The PDK used here is ASAP7 with modified .lib files: the timing, capacitance and power values were changed, while the .lef, .gds and wire RC files are unchanged. All results below are for the modified .lib, and differ from what the original PDK gives.

--- config.mk ---
export PLATFORM = asap7
export DESIGN_NAME = conv_ofmap_collector
export DESIGN_NICKNAME = d
export VERILOG_FILES = /design/src/rtl/conv_ofmap_collector.sv
export SDC_FILE = /design/constraint.sdc
export NUM_CORES = 1
export LEC_CHECK = 0
export BC_NLDM_LIB_FILES = /design/modified/asap7sc7p5t_AO_RVT_FF_nldm_211120.lib /design/modified/asap7sc7p5t_INVBUF_RVT_FF_nldm_220122.lib /design/modified/asap7sc7p5t_OA_RVT_FF_nldm_211120.lib /design/modified/asap7sc7p5t_SIMPLE_RVT_FF_nldm_211120.lib /design/modified/asap7sc7p5t_SEQ_RVT_FF_nldm_220123.lib
export CELL_PAD_IN_SITES_DETAIL_PLACEMENT = 0
export CELL_PAD_IN_SITES_GLOBAL_PLACEMENT = 1
export CORE_MARGIN = 1
export CORE_UTILIZATION = 49
export CORNER = BC
export DETAILED_ROUTE_END_ITERATION = 8
export DONT_BUFFER_PORTS = 1
export HOLD_SLACK_MARGIN = 15.0
export PLACE_DENSITY_LB_ADDON = 0.1
export SLEW_MARGIN = 20
export SYNTH_ARGS = -nofsm -noshare
export SYNTH_HDL_FRONTEND = slang
export SYNTH_SLANG_ARGS = --single-unit
--- constraint.sdc ---
# times in ps, capacitances in fF
create_clock -name clk -period 440 [get_ports clk]
set_input_delay 0 -clock clk [delete_from_list [all_inputs] [get_ports clk]]
set_output_delay 0 -clock clk [all_outputs]
set_load 5 [all_outputs]
--- src/rtl/conv_ofmap_collector.sv ---
// conv_ofmap_collector: captures one conv_control result frame and drains it over a valid/ready stream
module conv_ofmap_collector #(
  parameter int DATA_W  = 16,
  parameter int OFMAP_N = 4,
  parameter int CNT_W   = 3
) (
  input  logic                        clk,
  input  logic                        rst,
  input  logic                        start,
  input  logic [DATA_W-1:0]           din,
  input  logic                        din_valid,
  input  logic                        conv_done,
  output logic [DATA_W-1:0]           m_data,
  output logic                        m_valid,
  input  logic                        m_ready,
  output logic                        m_last,
  output logic [OFMAP_N*DATA_W-1:0]   ofmap_flat,
  output logic [CNT_W-1:0]            frame_cnt,
  output logic                        frame_done,
  output logic                        err_short,
  output logic                        err_overrun,
  input  logic                        err_clr
);
  typedef enum logic [1:0] {IDLE, COLLECT, DRAIN} state_t;
  localparam logic [CNT_W-1:0] full_cnt = CNT_W'(OFMAP_N);
  localparam logic [CNT_W-1:0] one_cnt  = CNT_W'(1);
  state_t           state;
  logic [CNT_W-1:0] wr_cnt, rd_cnt, wr_idx, wr_nx, rd_nx;
  logic             take_start, wr_en, accept;
  assign take_start = state == IDLE && start && !frame_done;
  assign wr_en      = din_valid && (take_start || state == COLLECT);
  assign wr_idx     = state == IDLE ? '0 : wr_cnt;
  assign wr_nx      = wr_idx + CNT_W'(wr_en);
  assign rd_nx      = rd_cnt + one_cnt;
  assign accept     = m_valid && m_ready;
  assign frame_cnt  = wr_cnt;
  always_ff @(posedge clk) begin
    if (rst) begin
      state       <= IDLE;
      wr_cnt      <= '0;
      rd_cnt      <= '0;
      ofmap_flat  <= '0;
      m_data      <= '0;
      m_valid     <= 1'b0;
      m_last      <= 1'b0;
      frame_done  <= 1'b0;
      err_short   <= 1'b0;
      err_overrun <= 1'b0;
    end else begin
      frame_done <= 1'b0;
      if (err_clr) begin
        err_short   <= 1'b0;
        err_overrun <= 1'b0;
      end
      if (wr_en) ofmap_flat[wr_idx*DATA_W +: DATA_W] <= din;
      case (state)
        IDLE: begin
          if (take_start) begin
            state  <= COLLECT;
            wr_cnt <= wr_nx;
          end else if (din_valid) begin
            err_overrun <= 1'b1;
          end
        end
        COLLECT: begin
          wr_cnt <= wr_nx;
          if (wr_nx == full_cnt || (conv_done && wr_nx != '0)) begin
            state   <= DRAIN;
            rd_cnt  <= '0;
            m_valid <= 1'b1;
            m_data  <= (wr_en && wr_idx == '0) ? din : ofmap_flat[DATA_W-1:0];
            m_last  <= wr_nx == one_cnt;
          end else if (conv_done) begin
            state <= IDLE;
          end
          if (conv_done && wr_nx != full_cnt) err_short <= 1'b1;
        end
        DRAIN: begin
          if (din_valid) err_overrun <= 1'b1;
          if (accept && m_last) begin
            state      <= IDLE;
            m_valid    <= 1'b0;
            m_last     <= 1'b0;
            rd_cnt     <= '0;
            wr_cnt     <= '0;
            frame_done <= 1'b1;
          end else if (accept) begin
            rd_cnt <= rd_nx;
            m_data <= ofmap_flat[rd_nx*DATA_W +: DATA_W];
            m_last <= rd_nx == wr_cnt - one_cnt;
          end
        end
        default: state <= IDLE;
      endcase
    end
  end
endmodule

--- asap7_excerpts/config.mk ---
# Excerpt of asap7/config.mk
# The design's config.mk overrides what is set with ?=.
export DONT_USE_CELLS          = *x1p*_ASAP7* *xp*_ASAP7*
export DONT_USE_CELLS          += SDF* ICG*
export IO_PLACER_H             ?= M4
export IO_PLACER_V             ?= M5
export MIN_ROUTING_LAYER       ?= M2
export MIN_CLK_ROUTING_LAYER   ?= M4
export MAX_ROUTING_LAYER       ?= M7
--- asap7_excerpts/tech.lef ---
# Excerpt of asap7/lef/asap7_tech_1x_201209.lef
LAYER M2
  TYPE ROUTING ;
  DIRECTION HORIZONTAL ;
  WIDTH 0.018 ;
  PITCH 0.045 0.036 ;
END M2
LAYER M3
  TYPE ROUTING ;
  DIRECTION VERTICAL ;
  PITCH 0.036 ;
  WIDTH 0.018 ;
END M3
LAYER M4
  TYPE ROUTING ;
  DIRECTION HORIZONTAL ;
  PITCH 0.048 ;
  WIDTH 0.024 ;
END M4
LAYER M5
  TYPE ROUTING ;
  DIRECTION VERTICAL ;
  PITCH 0.048 ;
  WIDTH 0.024 ;
END M5
LAYER M6
  TYPE ROUTING ;
  DIRECTION HORIZONTAL ;
  PITCH 0.064 ;
  WIDTH 0.032 ;
END M6
LAYER M7
  TYPE ROUTING ;
  DIRECTION VERTICAL ;
  PITCH 0.064 ;
  WIDTH 0.032 ;
  TYPE ROUTING ;
  DIRECTION VERTICAL ;
END M7
# Excerpt of asap7/lef/asap7sc7p5t_28_R_1x_220121a.lef
SITE asap7sc7p5t
  CLASS CORE ;
  SIZE 0.054 BY 0.270 ;
END asap7sc7p5t
--- asap7_excerpts/setRC.tcl ---
# Excerpt of asap7/setRC.tcl
# Resistance in kohm and capacitance in fF, per um of wire. Final timing uses extracted values instead.
set_layer_rc -layer M2 -resistance 4.62311E-02 -capacitance 1.84542E-01
set_layer_rc -layer M3 -resistance 3.63251E-02 -capacitance 1.53955E-01
set_layer_rc -layer M4 -resistance 2.03083E-02 -capacitance 1.89434E-01
set_layer_rc -layer M5 -resistance 1.93005E-02 -capacitance 1.71593E-01
set_layer_rc -layer M6 -resistance 1.18619E-02 -capacitance 1.76146E-01
set_layer_rc -layer M7 -resistance 1.25311E-02 -capacitance 1.47030E-01
set_wire_rc -signal -resistance 3.23151E-02 -capacitance 1.73323E-01
set_wire_rc -clock -resistance 5.13971E-02 -capacitance 1.44549E-01
--- asap7_excerpts/modified/cells.lib ---
/* Modified .lib (not the original ASAP7 values) */
/* An excerpt, not the whole library; the values are the modified ones that the flow read. It holds,
   for a selection of cell families, the type with the most total area after synthesis (run 1). Some
   cells of the worst setup path after layout (run 1) are included. Some of that path's arcs have
   their delay table, with only the index points near the path's slews and loads. Where several
   tables fit an arc's edges, the slowest sets its delay; tables that set no delay on this path are
   left out. The other tables are samples, cut to their first index points. All files have the units
   and conditions of the first. Other cells, attributes and tables are omitted. */
/* /design/modified/asap7sc7p5t_AO_RVT_FF_nldm_211120.lib (modified) */
library (asap7sc7p5t_AO_RVT_FF_nldm_211120) {
  delay_model : table_lookup;
  capacitive_load_unit (1,ff);
  leakage_power_unit : "1pW";
  time_unit : "1ps";
  voltage_unit : "1V";
  nom_voltage : 0.77;
  lu_table_template (delay_template_7x7_x1) {
    variable_1 : input_net_transition;
    variable_2 : total_output_net_capacitance;
  }
  power_lut_template (power_template_7x7_x1) {
    variable_1 : input_transition_time;
    variable_2 : total_output_net_capacitance;
  }
  cell (AO21x1_ASAP7_75t_R) {
    area : 0.08748;
    leakage_power () {
      value : 55.7703;
    }
    pin (Y) {
      direction : output;
      function : "(A1 * A2) + (B)";
      internal_power () {
        related_pin : "B";
        when : "(!A1 * !A2)";
        rise_power (power_template_7x7_x1) {
          index_1 ("5, 10, 20");
          index_2 ("0.72, 1.44, 2.88");
          values ( \
            "0.159441, 0.166941, 0.173446", \
            "0.151785, 0.157957, 0.16469", \
            "0.147302, 0.152897, 0.160008" \
          );
        }
      }
    }
    pin (A1) {
      direction : input;
      capacitance : 0.452606;
    }
    pin (A2) {
      direction : input;
      capacitance : 0.462946;
    }
    pin (B) {
      direction : input;
      capacitance : 0.463158;
    }
  }
  cell (AOI21x1_ASAP7_75t_R) {
    area : 0.11664;
    pin (Y) {
      direction : output;
      function : "(!A1 * !B) + (!A2 * !B)";
      timing () {
        related_pin : "B";
        timing_sense : negative_unate;
        timing_type : combinational;
        when : "(A1 * !A2)";
        cell_fall (delay_template_7x7_x1) {
          index_1 ("10, 20");
          index_2 ("2.88, 5.76, 11.52");
          values ( \
            "16.6171, 24.5944, 40.0663", \
            "21.0458, 29.3847, 44.9135" \
          );
        }
      }
    }
    pin (A1) {
      direction : input;
      capacitance : 0.905047;
    }
    pin (A2) {
      direction : input;
      capacitance : 0.795532;
    }
    pin (B) {
      direction : input;
      capacitance : 0.906383;
    }
  }
}
/* /design/modified/asap7sc7p5t_INVBUF_RVT_FF_nldm_220122.lib (modified) */
library (asap7sc7p5t_INVBUF_RVT_FF_nldm_211120) {
  lu_table_template (delay_template_7x7_x1) {
    variable_1 : input_net_transition;
    variable_2 : total_output_net_capacitance;
  }
  cell (BUFx2_ASAP7_75t_R) {
    area : 0.0729;
    leakage_power () {
      value : 62.6246;
    }
    pin (Y) {
      direction : output;
      function : "A";
      timing () {
        related_pin : "A";
        timing_sense : positive_unate;
        timing_type : combinational;
        cell_rise (delay_template_7x7_x1) {
          index_1 ("20, 40");
          index_2 ("1.44, 2.88, 5.76");
          values ( \
            "30.1096, 34.1444, 41.3484", \
            "36.6392, 40.8038, 48.0316" \
          );
        }
      }
    }
    pin (A) {
      direction : input;
      capacitance : 0.507797;
    }
  }
  cell (INVx1_ASAP7_75t_R) {
    area : 0.04374;
    leakage_power () {
      value : 27.0714;
    }
    pin (Y) {
      direction : output;
      function : "!A";
      timing () {
        related_pin : "A";
        timing_sense : negative_unate;
        timing_type : combinational;
        cell_rise (delay_template_7x7_x1) {
          index_1 ("5, 10, 20");
          index_2 ("0.72, 1.44");
          values ( \
            "8.64874, 11.9373", \
            "11.11, 14.7376", \
            "14.5931, 19.4117" \
          );
        }
      }
    }
    pin (A) {
      direction : input;
      capacitance : 0.704227;
    }
  }
}
/* /design/modified/asap7sc7p5t_OA_RVT_FF_nldm_211120.lib (modified) */
library (asap7sc7p5t_OA_RVT_FF_nldm_211120) {
  lu_table_template (delay_template_7x7_x1) {
    variable_1 : input_net_transition;
    variable_2 : total_output_net_capacitance;
  }
  power_lut_template (power_template_7x7_x1) {
    variable_1 : input_transition_time;
    variable_2 : total_output_net_capacitance;
  }
  cell (OA211x2_ASAP7_75t_R) {
    area : 0.11664;
    leakage_power () {
      value : 71.4155;
    }
    pin (Y) {
      direction : output;
      function : "(A1 * B * C) + (A2 * B * C)";
      timing () {
        related_pin : "A2";
        timing_sense : positive_unate;
        timing_type : combinational;
        cell_fall (delay_template_7x7_x1) {
          index_1 ("10, 20, 40, 80");
          index_2 ("23.04, 46.08");
          values ( \
            "71.0222, 107.508", \
            "75.0769, 111.574", \
            "82.6527, 119.171", \
            "95.1473, 131.644" \
          );
        }
      }
      internal_power () {
        related_pin : "C";
        when : "(!A1 * A2 * B)";
        rise_power (power_template_7x7_x1) {
          index_1 ("5, 10");
          index_2 ("1.44, 2.88, 5.76");
          values ( \
            "0.217684, 0.223375, 0.232133", \
            "0.215665, 0.221163, 0.229998" \
          );
        }
      }
    }
    pin (A1) {
      direction : input;
      capacitance : 0.459991;
    }
    pin (A2) {
      direction : input;
      capacitance : 0.484856;
    }
    pin (B) {
      direction : input;
      capacitance : 0.371464;
    }
    pin (C) {
      direction : input;
      capacitance : 0.380172;
    }
  }
}
/* /design/modified/asap7sc7p5t_SIMPLE_RVT_FF_nldm_211120.lib (modified) */
library (asap7sc7p5t_SIMPLE_RVT_FF_nldm_250407) {
  lu_table_template (delay_template_7x7) {
    variable_1 : input_net_transition;
    variable_2 : total_output_net_capacitance;
  }
  cell (AND3x1_ASAP7_75t_R) {
    area : 0.08748;
    cell_leakage_power : 34.8204;
    leakage_power () {
      value : 34.8204;
    }
    pin (Y) {
      direction : output;
      function : "(A * B * C)";
    }
    pin (A) {
      direction : input;
      capacitance : 0.54879;
    }
    pin (B) {
      direction : input;
      capacitance : 0.514455;
    }
    pin (C) {
      direction : input;
      capacitance : 0.54215;
    }
  }
  cell (AND5x2_ASAP7_75t_R) {
    area : 0.2916;
    pin (Y) {
      direction : output;
      function : "(A * B * C * D * E)";
      timing () {
        related_pin : "E";
        timing_sense : positive_unate;
        timing_type : combinational;
        cell_rise (delay_template_7x7) {
          index_1 ("20, 40");
          index_2 ("5.76, 11.52, 23.04");
          values ( \
            "63.3767, 78.5568, 105.561", \
            "66.3197, 81.5282, 108.573" \
          );
        }
      }
    }
    pin (A) {
      direction : input;
      capacitance : 0.912769;
    }
    pin (B) {
      direction : input;
      capacitance : 0.872424;
    }
    pin (C) {
      direction : input;
      capacitance : 0.899128;
    }
    pin (D) {
      direction : input;
      capacitance : 0.871156;
    }
    pin (E) {
      direction : input;
      capacitance : 0.861311;
    }
  }
  cell (NAND2x1_ASAP7_75t_R) {
    area : 0.08748;
    cell_leakage_power : 50.3857;
    leakage_power () {
      value : 50.3857;
    }
    pin (Y) {
      direction : output;
      function : "(!A) + (!B)";
      timing () {
        related_pin : "B";
        timing_sense : negative_unate;
        timing_type : combinational;
        cell_rise (delay_template_7x7) {
          index_1 ("40, 80, 160");
          index_2 ("0.72, 1.44");
          values ( \
            "14.5294, 18.5191", \
            "19.8921, 25.1454", \
            "28.1794, 34.9383" \
          );
        }
      }
    }
    pin (A) {
      direction : input;
      capacitance : 1.1653;
    }
    pin (B) {
      direction : input;
      capacitance : 1.16699;
    }
  }
  cell (NOR2x1_ASAP7_75t_R) {
    area : 0.08748;
    cell_leakage_power : 16.973;
    leakage_power () {
      value : 16.973;
    }
    pin (Y) {
      direction : output;
      function : "(!A * !B)";
    }
    pin (A) {
      direction : input;
      capacitance : 0.795291;
    }
    pin (B) {
      direction : input;
      capacitance : 0.806059;
    }
  }
  cell (NOR2x2_ASAP7_75t_R) {
    area : 0.1458;
    pin (Y) {
      direction : output;
      function : "(!A * !B)";
      timing () {
        related_pin : "B";
        timing_sense : negative_unate;
        timing_type : combinational;
        cell_rise (delay_template_7x7) {
          index_1 ("20, 40, 80");
          index_2 ("2.88, 5.76, 11.52");
          values ( \
            "18.6591, 25.637, 37.324", \
            "23.6325, 32.767, 46.9845", \
            "30.2326, 42.1887, 60.9048" \
          );
        }
      }
    }
    pin (A) {
      direction : input;
      capacitance : 1.53907;
    }
    pin (B) {
      direction : input;
      capacitance : 1.6254;
    }
  }
  cell (OR2x2_ASAP7_75t_R) {
    area : 0.08748;
    cell_leakage_power : 80.0993;
    leakage_power () {
      value : 80.0993;
    }
    pin (Y) {
      direction : output;
      function : "(A) + (B)";
      timing () {
        related_pin : "A";
        timing_sense : positive_unate;
        timing_type : combinational;
        cell_rise (delay_template_7x7) {
          index_1 ("5, 10");
          index_2 ("1.44, 2.88, 5.76");
          values ( \
            "22.5682, 26.2896, 32.8499", \
            "25.0342, 28.7459, 35.3184" \
          );
        }
      }
    }
    pin (A) {
      direction : input;
      capacitance : 0.556895;
    }
    pin (B) {
      direction : input;
      capacitance : 0.554881;
    }
  }
  cell (XNOR2x2_ASAP7_75t_R) {
    area : 0.16038;
    cell_leakage_power : 98.7936;
    leakage_power () {
      value : 98.7936;
    }
    pin (Y) {
      direction : output;
      function : "(A * B) + (!A * !B)";
      timing () {
        related_pin : "A";
        timing_sense : non_unate;
        timing_type : combinational;
        cell_rise (delay_template_7x7) {
          index_1 ("5, 10");
          index_2 ("1.44, 2.88, 5.76");
          values ( \
            "26.3338, 29.2134, 34.3833", \
            "27.8012, 30.6876, 35.8524" \
          );
        }
      }
    }
    pin (A) {
      direction : input;
      capacitance : 0.909082;
    }
    pin (B) {
      direction : input;
      capacitance : 0.852046;
    }
  }
}
/* /design/modified/asap7sc7p5t_SEQ_RVT_FF_nldm_220123.lib (modified) */
library (asap7sc7p5t_SEQ_RVT_FF_nldm_220123) {
  lu_table_template (delay_template_7x7) {
    variable_1 : input_net_transition;
    variable_2 : total_output_net_capacitance;
  }
  power_lut_template (passive_power_template_7x1) {
    variable_1 : input_transition_time;
  }
  cell (DFFHQNx1_ASAP7_75t_R) {
    area : 0.2916;
    leakage_power () {
      value : 106.996;
    }
    pin (QN) {
      direction : output;
      function : "IQN";
      timing () {
        related_pin : "CLK";
        timing_sense : non_unate;
        timing_type : rising_edge;
        cell_fall (delay_template_7x7) {
          index_1 ("10, 20, 40");
          index_2 ("5.76, 11.52");
          values ( \
            "72.7356, 93.4037", \
            "76.5335, 97.244", \
            "82.0211, 102.717" \
          );
        }
      }
    }
    pin (CLK) {
      direction : input;
      capacitance : 0.50635;
      internal_power () {
        when : "(!D * !QN)";
        fall_power (passive_power_template_7x1) {
          index_1 ("5, 10");
          values ( \
            "1.11681, 1.10779" \
          );
        }
      }
    }
    pin (D) {
      direction : input;
      capacitance : 0.602709;
    }
    ff (IQN,IQNN) {
      clocked_on : "CLK";
      next_state : "!D";
    }
  }
}
Results with the modified .lib:
; ---- Word level (Yosys, flattened, before mapping)
; Cells that the tools add are included.
[totals]
ff_bits = 93
in_bits = 23
out_inout_bits = 88
word_cells = 87
[classes]
addsub = 4
eq_ne = 13
shifts = 3
n_mux = 34
bitwise_logic = 1
reduce_logical = 22
[op_table]
columns = cell, count
row1 = bitwise mux 64 bit, 1
row2 = two-way mux 16 bit, 4
row3 = "variable shift 16 x 34 -> 64 bit, first input constant", 1
row4 = variable part select 16 x 34 -> 64 bit, 1
row5 = variable part select 64 x 8 -> 16 bit, 1
row6 = negation 7 -> 34 bit, 1
row7 = case mux 16 bit (2 select lines), 1
row8 = two-way mux 3 bit, 6
row9 = two-way mux 1 bit, 12
row10 = AND reduction 3 bit, 4
row11 = case mux 3 bit (3 select lines), 1
row12 = logical AND 1 bit, 8
row13 = two-way mux 2 bit, 4
row14 = "!= test 2 bit, second input constant", 4
row15 = "!= test 3 bit, second input constant", 2
row16 = case mux 1 bit (2 select lines), 3
row17 = case mux 2 bit (3 select lines), 1
row18 = case mux 3 bit (2 select lines), 1
row19 = nonzero test 3 bit, 2
row20 = AND reduction 4 bit, 1
row21 = adder 3 x 1 -> 3 bit, 1
row22 = "adder 3 x 1 -> 3 bit, second input constant", 1
row23 = "equality test 3 x 1 -> 1 bit, second input constant", 1
row24 = equality test 3 bit, 1
row25 = 13 further kinds, 14

; ---- Longest topological paths before layout
; Gate-level depths: netlist (run 1).
[logic_depth]
depth_word = 11
depth_mapped = 11
mapped_depth_nobuf = 6

; ---- Worst setup path before layout (run 1)
; Ideal clock, no wire load.
[synth_path]
kind = flip-flop to flip-flop
start = reg state[0]
end = reg m_data[12]
setup_time_ps = 21.3
t_arrival_ps = 343.8
required_time_ps = 418.7
slack_ps = 74.9
path_stages_with_launch = 11
path_buffers = 4
synth_period_minus_slack_ps = 365.1
cell_sequence = DFFHQNx1 -> BUFx4f -> INVx2 -> AND5x2 -> AOI21x1 -> OA211x2 -> BUFx6f -> BUFx6f -> NAND2x1 -> OA211x2 -> BUFx4f
[synth_between]
elab_chain_cells = 11
word_cells_on_any_way = 23
classes_between = add/sub (1) / eq/ne (6) / mux (4) / reduce/logical (12)
[synth_rtl]
columns = element, line_no
row1 = from (decl), 27  ; state_t state;
row2 = from (signal assigned), 39  ; state <= IDLE;
row3 = from (signal assigned), 59  ; state <= COLLECT;
row4 = from (signal assigned), 68  ; state <= DRAIN;
row5 = zero test 2 bit, "30, 32"
row6 = logical AND 1 bit (2 in a row), 30  ; assign take_start = state == IDLE && start && !frame_done;
row7 = logical OR 1 bit, 31  ; assign wr_en = din_valid && (take_start || state == COLLECT);
row8 = logical AND 1 bit, 31
row9 = adder 3 x 1 -> 3 bit, 33  ; assign wr_nx = wr_idx + CNT_W'(wr_en);
row10 = nonzero test 3 bit, 67  ; if (wr_nx == full_cnt || (conv_done && wr_nx != '0)) begin
row11 = logical AND 1 bit, 67
row12 = logical OR 1 bit, 67
row13 = != test 2 x 1 -> 1 bit (no source line), -
row14 = AND reduction 4 bit (no source line), -
row15 = to (signal assigned), 71  ; m_data <= (wr_en && wr_idx == '0) ? din : ofmap_flat[DATA_W-1:0];
row16 = to (signal assigned), 89  ; m_data <= ofmap_flat[rd_nx*DATA_W +: DATA_W];
row17 = to (decl), 13  ; output logic [DATA_W-1:0] m_data,
; Parallel ways exist; a longest one is shown, timed or not. The select of a mux whose other input is x is not followed.
; A chain may end at the register's enable or synchronous reset.

; ---- Final worst setup path (run 1)
[layout_path]
start = reg wr_cnt[1] (netlist: frame_cnt[1])
end = reg m_data[10]
[layout_between]
elab_chain_cells = 7
word_cells_on_any_way = 13
classes_between = add/sub (1) / eq/ne (2) / mux (4) / reduce/logical (6)
[layout_rtl]
columns = element, line_no
row1 = from (decl), 28  ; logic [CNT_W-1:0] wr_cnt, rd_cnt, wr_idx, wr_nx, rd_nx;
row2 = from (signal assigned), 60  ; wr_cnt <= wr_nx;
row3 = from (signal assigned), 66  ; wr_cnt <= wr_nx;
row4 = two-way mux 3 bit *, 32  ; assign wr_idx = state == IDLE ? '0 : wr_cnt;
row5 = adder 3 x 1 -> 3 bit, 33
row6 = nonzero test 3 bit, 67
row7 = logical AND 1 bit, 67
row8 = logical OR 1 bit, 67
row9 = != test 2 x 1 -> 1 bit (no source line), -
row10 = AND reduction 4 bit (no source line), -
; Every way passes the cells marked *; elsewhere a longest branch is shown, timed or not. The select of a mux whose other input is x is not followed.

; ---- Use of the excerpt's cells after synthesis (run 1)
[synth_cells_by_type]
columns = cell, count, area_um2
row1 = DFFHQNx1, 93, 27.119
row2 = OA211x2, 72, 8.398
row3 = AO21x1, 82, 7.173
row4 = NAND2x1, 62, 5.424
row5 = BUFx2, 73, 5.322
row6 = INVx1, 96, 4.199
row7 = AND3x1, 35, 3.062
row8 = OR2x2, 27, 2.362
row9 = NOR2x1, 23, 2.012
row10 = XNOR2x2, 6, 0.962
row11 = AOI21x1, 5, 0.583
row12 = AND5x2, 1, 0.292
row13 = NOR2x2, 1, 0.146
row14 = types not in the excerpt (18), 96, 10.891
row15 = total, 672, 77.945

; ---- Worst setup path after layout (run 1), arc by arc
; Loads are pin plus wire capacitance. Wire resistance can move a delay away from a plain table lookup.
[layout_path_start]
kind = flip-flop to flip-flop
launch_clock_arrival_ps = 88.4
[layout_arcs]
columns = cell, arc, edge_in_out, input_wire_delay_ps, input_transition_ps, fanout, output_load_fF, cell_delay_ps, out_arrival_ps
row1 = DFFHQNx1, CLK -> QN, rise -> fall, 0.0, 35.9, 7, 7.33, 86.3, 174.7
row2 = BUFx3, A -> Y, fall -> fall, 0.3, 66.1, 3, 3.88, 50.1, 225.1
row3 = NOR2x2, B -> Y, fall -> rise, 0.2, 20.9, 3, 2.99, 19.1, 244.4
row4 = AND5x2, E -> Y, rise -> rise, 0.2, 29.5, 2, 1.35, 53.1, 297.7
row5 = BUFx2, A -> Y, rise -> rise, 0.1, 21.6, 1, 0.95, 29.2, 327.1
row6 = AOI21x1, B -> Y, rise -> fall, 0.1, 11.5, 5, 3.39, 18.6, 345.8
row7 = OA211x2, A2 -> Y, fall -> fall, 0.2, 36.2, 32, 30.54, 86.9, 432.8
row8 = NAND2x1, B -> Y, fall -> rise, 11.8, 126.2, 1, 0.64, 24.0, 468.7
row9 = OA211x2, B -> Y, rise -> rise, 0.1, 26.2, 1, 0.64, 30.5, 499.2
[layout_capture]
t_arrival_ps = 499.2
required_time_ps = 514.8
slack_ps = 15.6

Results with the modified .lib:
==> results of run 1 <==
[tightest hold or removal path, stage by stage]
cell and delay, ps:
BUFx2 19, BUFx2 25, BUFx2 30, OR2x2 30, AND3x1 21
[final timing paths]
path / cells past startpoint / to
min: 5 / ofmap_flat[7]
min reg2reg: 2 / ofmap_flat[3]
max reg2reg: 8 / m_data[10]
max: 8 / m_data[10]
[stage by stage]
step / cells / setup slack (ps)
3_3_place_gp: 677 / 54.0
3_5_place_dp: 677 / 49.5
6_report: 815 / 15.6
2_1_floorplan: 672 / 74.9
5_1_grt: 815 / 3.12
4_1_cts: 814 / 17.5
[what timing repair did]
action,CTS,global route
endpoints found under the setup margin,0,0
hold endpoints to repair,93,1
hold buffers,121,1
setup buffers,0,0
[final cells by class]
| cell class | instances | share of cell area |
|---|---|---|
| Inverter | 99 | 0.0526 |
| Timing Repair Buffer | 138 | 0.125 |
| Clock buffer | 11 | 0.0133 |
| Sequential cell | 93 | 0.325 |
| Multi-Input combinational cell | 377 | 0.447 |
| Tap cell | 92 | 0.0321 |
| Clock inverter | 5 | 0.00507 |
[layer usage]
metal  vias up  GRT usage
M1        2270          -
M2        3195      0.300
M3         470      0.171
M4          70     0.0424
M5           0     0.0273
M6           0          0
M7           -          0
[where the power goes]
| group | switching, mW | internal [mW] |
|---|---|---|
| clock | 0.114 | 0.0924 |
| combinational | 0.0693 | 0.0720 |
| sequential | 0.00942 | 0.510 |
| total | 0.192 | 0.674 |
[cell families (layout without fill, tap and decap cells)]
| family | after synthesis | after routing | synth area share |
|---|---|---|---|
| AO/OA/AOI/OAI | 184 | 184 | 0.247 |
| XOR/XNOR | 7 | 7 | 0.0144 |
| buffers and inverters | 202 | 253 | 0.173 |
| flip-flops | 93 | 93 | 0.348 |
| AND/OR/NAND/NOR | 186 | 186 | 0.218 |
[flip-flops by register name, summed over array words and instances, names as in the netlist]
register	cells
frame_done	1
frame_cnt	3
err_short	1
rd_cnt	3
m_valid	1
state	2
ofmap_flat	64
err_overrun	1
m_data	16
m_last	1
[cells in the final DEF, fill, tap and decap left out, types with 2 or more instances in the layout]
| cell type | n |
|---|---|
| BUFx4 | 9 |
| NAND2x1 | 62 |
| AO21x1 | 82 |
| BUFx3 | 14 |
| DFFHQNx1 | 92 |
| INVx1 | 95 |
| OA21x2 | 3 |
| NOR2x1 | 23 |
| XNOR2x2 | 6 |
| BUFx6f | 2 |
| INVx2 | 5 |
| AND2x2 | 20 |
| OR2x2 | 27 |
| AND4x1 | 10 |
| AND3x1 | 35 |
| OR3x1 | 4 |
| AOI21x1 | 5 |
| BUFx2 | 123 |
| AO32x1 | 18 |
| OA211x2 | 72 |
| INVx5 | 2 |
==> metrics.txt, run 1 <==
Synth Flop Type DFFHQNx1; synth warn 1; Congestion Overflow GR 0; Slew HR 0.434; Seq/Total Area, Yosys 0.348; vias per inst around 7.4; TritonCTS clock tree done; first-pass GRT wire length 2870 um; power per cell area between 10000 and 15000 mW/mm2; root buffer cell BUFx4; DR DRC count 0; global placement routability congestion approximately 0.58; commonest cells in the netlist 96 x INVx1, 93 x DFFHQNx1, 82 x AO21x1, 73 x BUFx2, 72 x OA211x2; Syn Nets 695; WL M4 approximately 270 um; total CTS buffers 9; Rows 46; minimum clock period between 400 and 500 ps; largest net degree at the start of global routing 65; CP Data Required Time roughly 510 ps; gr usage total 0.109; Port Buffers 0; RSZ-0062 raised after global routing no; leakage power slightly below 40 nW; DIE WIDTH 14.6 um; Hold Vio Cnt, Final 0; 1st-pass router iterations 4; wire per inst 2.38 um; Min-Delay Path Class input port to register; Worst setup EP type register; setup TNS 0 ps; clock skew between 5 and 6 ps; share of the synthesized area in the top cell type 0.348; worst-path cell chain BUFx3 -> NOR2x2 -> AND5x2 -> BUFx2 -> AOI21x1 -> OA211x2 -> NAND2x1 -> OA211x2; outcome complete, no violations; synthesis-to-layout area growth 7.07%; top-count cell post-synth INVx1; Synth Register Bits a little over 90; clock transition at the registers of the reported paths ~36 ps; FF/Latch Area approximately 27 um2; n_diodes 0; Crit Path Class register to register; CP most frequent cell OA211x2; largest delay contributor family on the critical path compound AO/OA/AOI/OAI gates; ratio of cells with drive above 1 in the final layout 0.407; post-cts sizing count 0; Top Layer Used M5; synthesized instance count about 670; Setup crit start frame_cnt[1]; die area between 200 and 250 um2; slowest stage delay, CP about 87 ps; vias in the first global route roughly 5000; CTS max path bufs 2; reg-to-reg setup timing slack about 16 ps; final net count roughly 740; Critical-path top delay cell OA211x2; FMAX 2360 MHz; Synth area leaders DFFHQNx1 35%, OA211x2 11%, AO21x1 9.2%; via count ~6000; dpl hpwl between 1000 and 1500 um; WHS 18.4 ps; Worst setup SP type register; H-tree Lvls 3; Syn Std Cell Area between 70 and 80 um2; crit path max fanout 32; die height around 15 um; final setup fails 0; routed wl M3 754 um; total power 0.867 mW; Placed Area around 73 um2; final slew viol count 0; Hold Crit Start din[7]; initial drt markers 174; reg2reg start frame_cnt[1]; Avg Synthesized Cell Area roughly 0.12 um2; final design utilization 0.534; clk sink count slightly above 90; cell type with the largest total area after synthesis DFFHQNx1; Worst EP arrival between 400 and 500 ps; Synth cell types 31; multi-input logic area roughly 37 um2; antenna viol nets, final 0; wire length on M2 between 800 and 900 um; CP bufs+invs 2; post-route clock period utilization 0.965; fillers 893; Clock Latency Late Sink 90 ps; post-route cell area around 83 um2; Max IR drop VDD approximately 2600 uV; CORE AREA 156 um2; # IOs around 110; worst slew pin tran between 150 and 200 ps; maxcap violations 0; asr flop ratio synth 0; initial core utilization 0.499; DRT Wirelength between 1500 and 2000 um
Note: power is estimated with default switching activity, not from simulation.
==> run 2: changes to the inputs <==
SETUP_SLACK_MARGIN = 30.0   (was default)
clock period = 418 ps   (was 440 ps; I/O delays follow)
Results with the modified .lib:
==> run 2 against run 1 <==
First-iteration DRC count is 12% lower. Sequential cell count stayed put. Clock skew up 0.92 ps. Final cell count rose by 0.12%. Critical path type unchanged. Largest cell class unchanged. Highest routed layer unchanged.
==> metrics.txt, run 2 (synthesized netlist as in run 1, its figures left out) <==
setup repair bufs after CTS 0; FMAX about 2700 MHz; multi-input logic area roughly 37 um2; Top Layer Used M5; DRT Wirelength between 1500 and 2000 um; Congestion Overflow GR 0; max reg flops 64; Rows 46; initial drt markers ~150; die height 14.6 um; Sw Pwr about 0.21 mW; DIE WIDTH about 15 um; dpl hpwl 1330 um; Worst setup EP type register; initial core utilization 0.499; root buffer cell BUFx4; post-route clock period utilization 0.902; final setup fails 0; die area between 200 and 250 um2; wire per inst approximately 2.4 um; outcome complete, no violations; vias in the first global route ~5200; leakage power between 30 and 40 nW; Setup crit start frame_cnt[1]; DR DRC count 0; internal cell power around 0.71 mW; n_diodes 0; final slew viol count 0; antenna viol nets, final 0; Top reg by flops ofmap_flat; Slew HR 0.509; Max IR drop VDD 2450 uV; Port Buffers 0; Worst EP arrival about 450 ps; total CTS buffers 9; ratio of cells with drive above 1 in the final layout 0.409; Gate power share 0.169; WL M4 ~280 um; Min-Delay Path Class input port to register; H-tree Lvls 3; CP most frequent cell OA211x2; CP bufs+invs 1; worst-path cell chain BUFx3 -> AND2x2 -> AND3x1 -> AOI21x1 -> OA211x2 -> NAND2x1 -> OA211x2; fillers 859; largest delay contributor family on the critical path compound AO/OA/AOI/OAI gates; final cell count without fillers a little over 800; largest net degree at the start of global routing approximately 70; Hold Vio Cnt, Final 0; global placement routability congestion roughly 0.58; clock transition at the registers of the reported paths about 38 ps; final net count about 740; CORE AREA 156 um2; worst slew pin tran 157 ps; Largest regs ofmap_flat (64), m_data (16); Crit Path Class register to register; gr usage total 0.112; setup TNS 0 ps; power per cell area about 11000 mW/mm2; commonest non-fill, non-tap cell in the layout BUFx2; # IOs ~110; maxcap violations 0; RSZ-0062 raised after global routing no; Worst setup SP type register; TritonCTS clock tree done; CTS max path bufs 2; Critical-path top delay cell DFFHQNx1; synthesis-to-layout area growth 7.82%; via count 6091; Clock Latency Late Sink 91 ps; Hold Crit Start din[0]; FF/Latch Area 27.1 um2; minimum clock period ~380 ps; clk sink count between 90 and 100; reg2reg start frame_cnt[1]; switch share 0.224; routed wl M3 802 um; CP Data Required Time 495 ps; slowest stage delay, CP around 81 ps; most frequent cells in the layout 121 x BUFx2, 95 x INVx1, 91 x DFFHQNx1; clock skew around 6 ps; 1st-pass router iterations 4; crit path max fanout 16; first-pass GRT wire length just under 3000 um; dpl cells 677; vias per inst 7.46; clock share of power 0.237; Reg power frac 0.595; wire length on M2 840 um
## run 2: worst reg2reg max path, stage by stage, from the launching register on
cell and delay (ps):
DFFHQNx1 81, BUFx3 46, AND2x2 37, AND3x1 33, AOI21x1 27, OA211x2 78, NAND2x1 32, OA211x2 30
## run 2: through the flow
step | setup WS [ps] | power, mW | cell area, um2 | utilization | hold slack [ps]
floorplan | 52.9 | 0.687 | 77.9 | - | 9.97
finish | 40.8 | 0.920 | 84.0 | 0.538 | 20.0
CTS | 36.4 | 0.917 | 83.4 | 0.533 | 15.1
detailed placement | 27.1 | 0.682 | 73.0 | 0.467 | -4.98
global placement | 32.1 | 0.681 | 73.0 | 0.467 | -5.56
global route | 30.4 | 0.937 | 84.0 | 0.538 | 15.3
## run 2: worst paths after layout
check,cells past startpoint,slack (ps),endpoint
worst max register to register,7,41,m_data[9]
worst max-delay path,7,41,m_data[9]
worst min register to register,2,73,ofmap_flat[15]
worst min-delay path,5,20,ofmap_flat[16]
## run 2: timing repair
item,4_1_cts,5_1_grt
setup endpoints to repair,4,13
gates cloned,1,0
gates resized for setup,1,1
endpoints found under the hold margin,93,1
pin swaps,0,0
hold buffers,119,1
## run 2: layer usage
metal	vias to the layer above	track usage
M7	-	0
M6	0	0
M5	0	0.0296
M4	74	0.0430
M3	468	0.182
M2	3274	0.296
M1	2275	-
## run 2: cell type report
cell class / count / share of cell area
multi-input combinational: 378 / 0.446
timing repair buffer: 138 / 0.129
inverter: 99 / 0.0522
clock buffer: 11 / 0.0132
sequential: 93 / 0.323
clock inverter: 5 / 0.00486
tap: 92 / 0.0319
## run 2: power groups by stage
stage,Combinational [mW],Sequential [mW],Clock [mW]
floorplan,0.124,0.563,0
global placement,0.115,0.566,0
detailed placement,0.116,0.566,0
CTS,0.152,0.547,0.218
global route,0.161,0.548,0.229
finish,0.155,0.547,0.218
==> run 3: changes to the inputs <==
BUFFER_PORTS_ARGS = -buffer_cell BUFx4_ASAP7_75t_R   (was default)
CORE_UTILIZATION = 44   (was 49)
DONT_BUFFER_PORTS = default   (was 1)
Results with the modified .lib:
==> run 3 against run 2 <==
Via count rose by 1.6%. Utilization fell by 0.78 points. Sequential cell count did not move. Worst setup slack improved by 0.51 ps. Global-route usage fell by 1.0 points. Wire length rose by 0.15%. Critical path type unchanged.
==> metrics.txt, run 3 (synthesized netlist as in run 1, its figures left out) <==
CTS max path bufs 2; crit path max fanout 16; Top reg by flops ofmap_flat; RSZ-0062 raised after global routing no; reg-to-reg setup timing slack between 40 and 50 ps; Slew HR 0.562; Clock Latency Late Sink approximately 89 ps; DR DRC count 0; outcome complete, no violations; WHS Endpoint err_overrun; multi-input logic area 37.5 um2; largest net degree at the start of global routing 68; Critical-path top delay cell DFFHQNx1; gr usage total 0.102; vias in the first global route 5406; initial drt markers roughly 190; Worst setup EP type register; Worst setup SP type register; Largest regs ofmap_flat (64), m_data (16); H-tree Lvls 3; final setup fails 0; # IOs roughly 110; WHS 18.3 ps; minimum clock period 377 ps; most frequent cells in the layout 119 x BUFx4, 95 x INVx1, 91 x DFFHQNx1; CP most frequent cell OA211x2; leakage power 44.1 nW; initial core utilization 0.455; commonest non-fill, non-tap cell in the layout BUFx4; synthesis-to-layout area growth 16.6%; CORE AREA approximately 170 um2; root buffer cell BUFx4; total CTS buffers 9; 1st-pass router iterations 4; worst slew pin tran 140 ps; maxcap violations 0; Min-Delay Path Class input port to register; DRT Wirelength between 1500 and 2000 um; ratio of cells with drive above 1 in the final layout 0.453; post-route clock period utilization 0.901; via count 6186; vias per inst ~7.1; Port Buffers 110; clock skew 5.48 ps; Crit Path Class register to register; hold depth 6; wire per inst approximately 2.3 um; final worst setup slack 41.3 ps; final slew viol count 0; Hold Vio Cnt, Final 0; first-pass GRT wire length slightly below 3000 um; global placement routability congestion 0.565; dpl cells slightly below 800; total power between 0.9 and 1 mW; Reg2Reg Depth 6; n_diodes 0; post-place setup slack around 23 ps; power per cell area roughly 10000 mW/mm2; final design utilization 0.530; clock transition at the registers of the reported paths approximately 36 ps; post-route cell area 90.9 um2; setup TNS 0 ps; Rows 48; Hold Crit Start err_clr; DIE WIDTH 15.3 um; reg2reg start state[1]; Max IR drop VDD roughly 2400 uV; fillers between 900 and 1000; slowest stage delay, CP 92 ps; CP Data Required Time about 500 ps; die area 234 um2; dpl hpwl 1400 um; final net count roughly 800; antenna viol nets, final 0; TritonCTS clock tree done; FF/Latch Area 27.1 um2; die height about 15 um; clk sink count a little over 90; worst-path cell chain INVx1 -> OR3x1 -> AO211x2 -> OA211x2 -> NAND2x1 -> OA211x2; Placed Area roughly 84 um2; final cell count without fillers roughly 880; r2r endpoint m_data[13]; Congestion Overflow GR 0; FMAX 2650 MHz; max reg flops 64; Worst EP arrival around 450 ps
run 3: changes by cell type in the layout (fill, tap and decap cells not counted), moves of 2 or more:
cell | before | now
INVx2 | 6 | 8
BUFx4 | 9 | 119
BUFx2 | 121 | 71
INVx5 | 2 | 0
run 3: metal layers:
| metal | global-route usage | vias to the layer above | wire length, um | part of all wire |
|---|---|---|---|---|
| M4 | 0.0306 | 72 | 225 | 0.11 |
| M2 | 0.274 | 3261 | 878 | 0.44 |
| M7 | 0 | - | 0 | 0 |
| M6 | 0 | 0 | 0 | 0 |
| M1 | - | 2387 | - | - |
| M5 | 0.0297 | 0 | 63 | 0.032 |
| M3 | 0.168 | 466 | 814 | 0.41 |
run 3: power breakdown:
group / switching [mW] / internal [mW]
registers: 0.0100 / 0.537
logic: 0.0750 / 0.0969
clock network: 0.114 / 0.0919
total: 0.199 / 0.726
run 3: cell type report:
cell class	instances	area share
Multi-Input combinational cell	378	0.413
Timing Repair Buffer	194	0.194
Sequential cell	93	0.299
Tap cell	96	0.0308
Clock inverter	5	0.00337
Clock buffer	11	0.0122
Inverter	99	0.0483
run 3: worst max-delay path, delay by kind of cell (launching register included):
kind	cells	cell delay [ps]
buffers and inverters	1	47
AOI/OAI and AO/OA	3	140
DFF	1	92
and+or+nand+nor	2	74
run 3: worst max path at each step:
stage / startpoint / to / slack [ps] / cells after the start
5_1_grt: state[1] / m_data[15] / 31 / 6
3_3_place_gp: frame_cnt[1] / m_data[12] / 31 / 7
4_1_cts: state[0] / m_data[13] / 37 / 7
6_report: state[1] / m_data[13] / 41 / 6
3_5_place_dp: frame_cnt[1] / m_data[10] / 23 / 7
2_1_floorplan: state[0] / m_data[12] / 53 / 10
run 3: what timing repair did:
action | 4_1_cts | 5_1_grt
gates cloned | 1 | 0
endpoints found under the hold margin | 92 | 0
pin swaps | 0 | 1
setup buffers | 0 | 0
setup endpoints to repair | 7 | 34
hold buffers | 70 | 0
resized for setup | 1 | 2
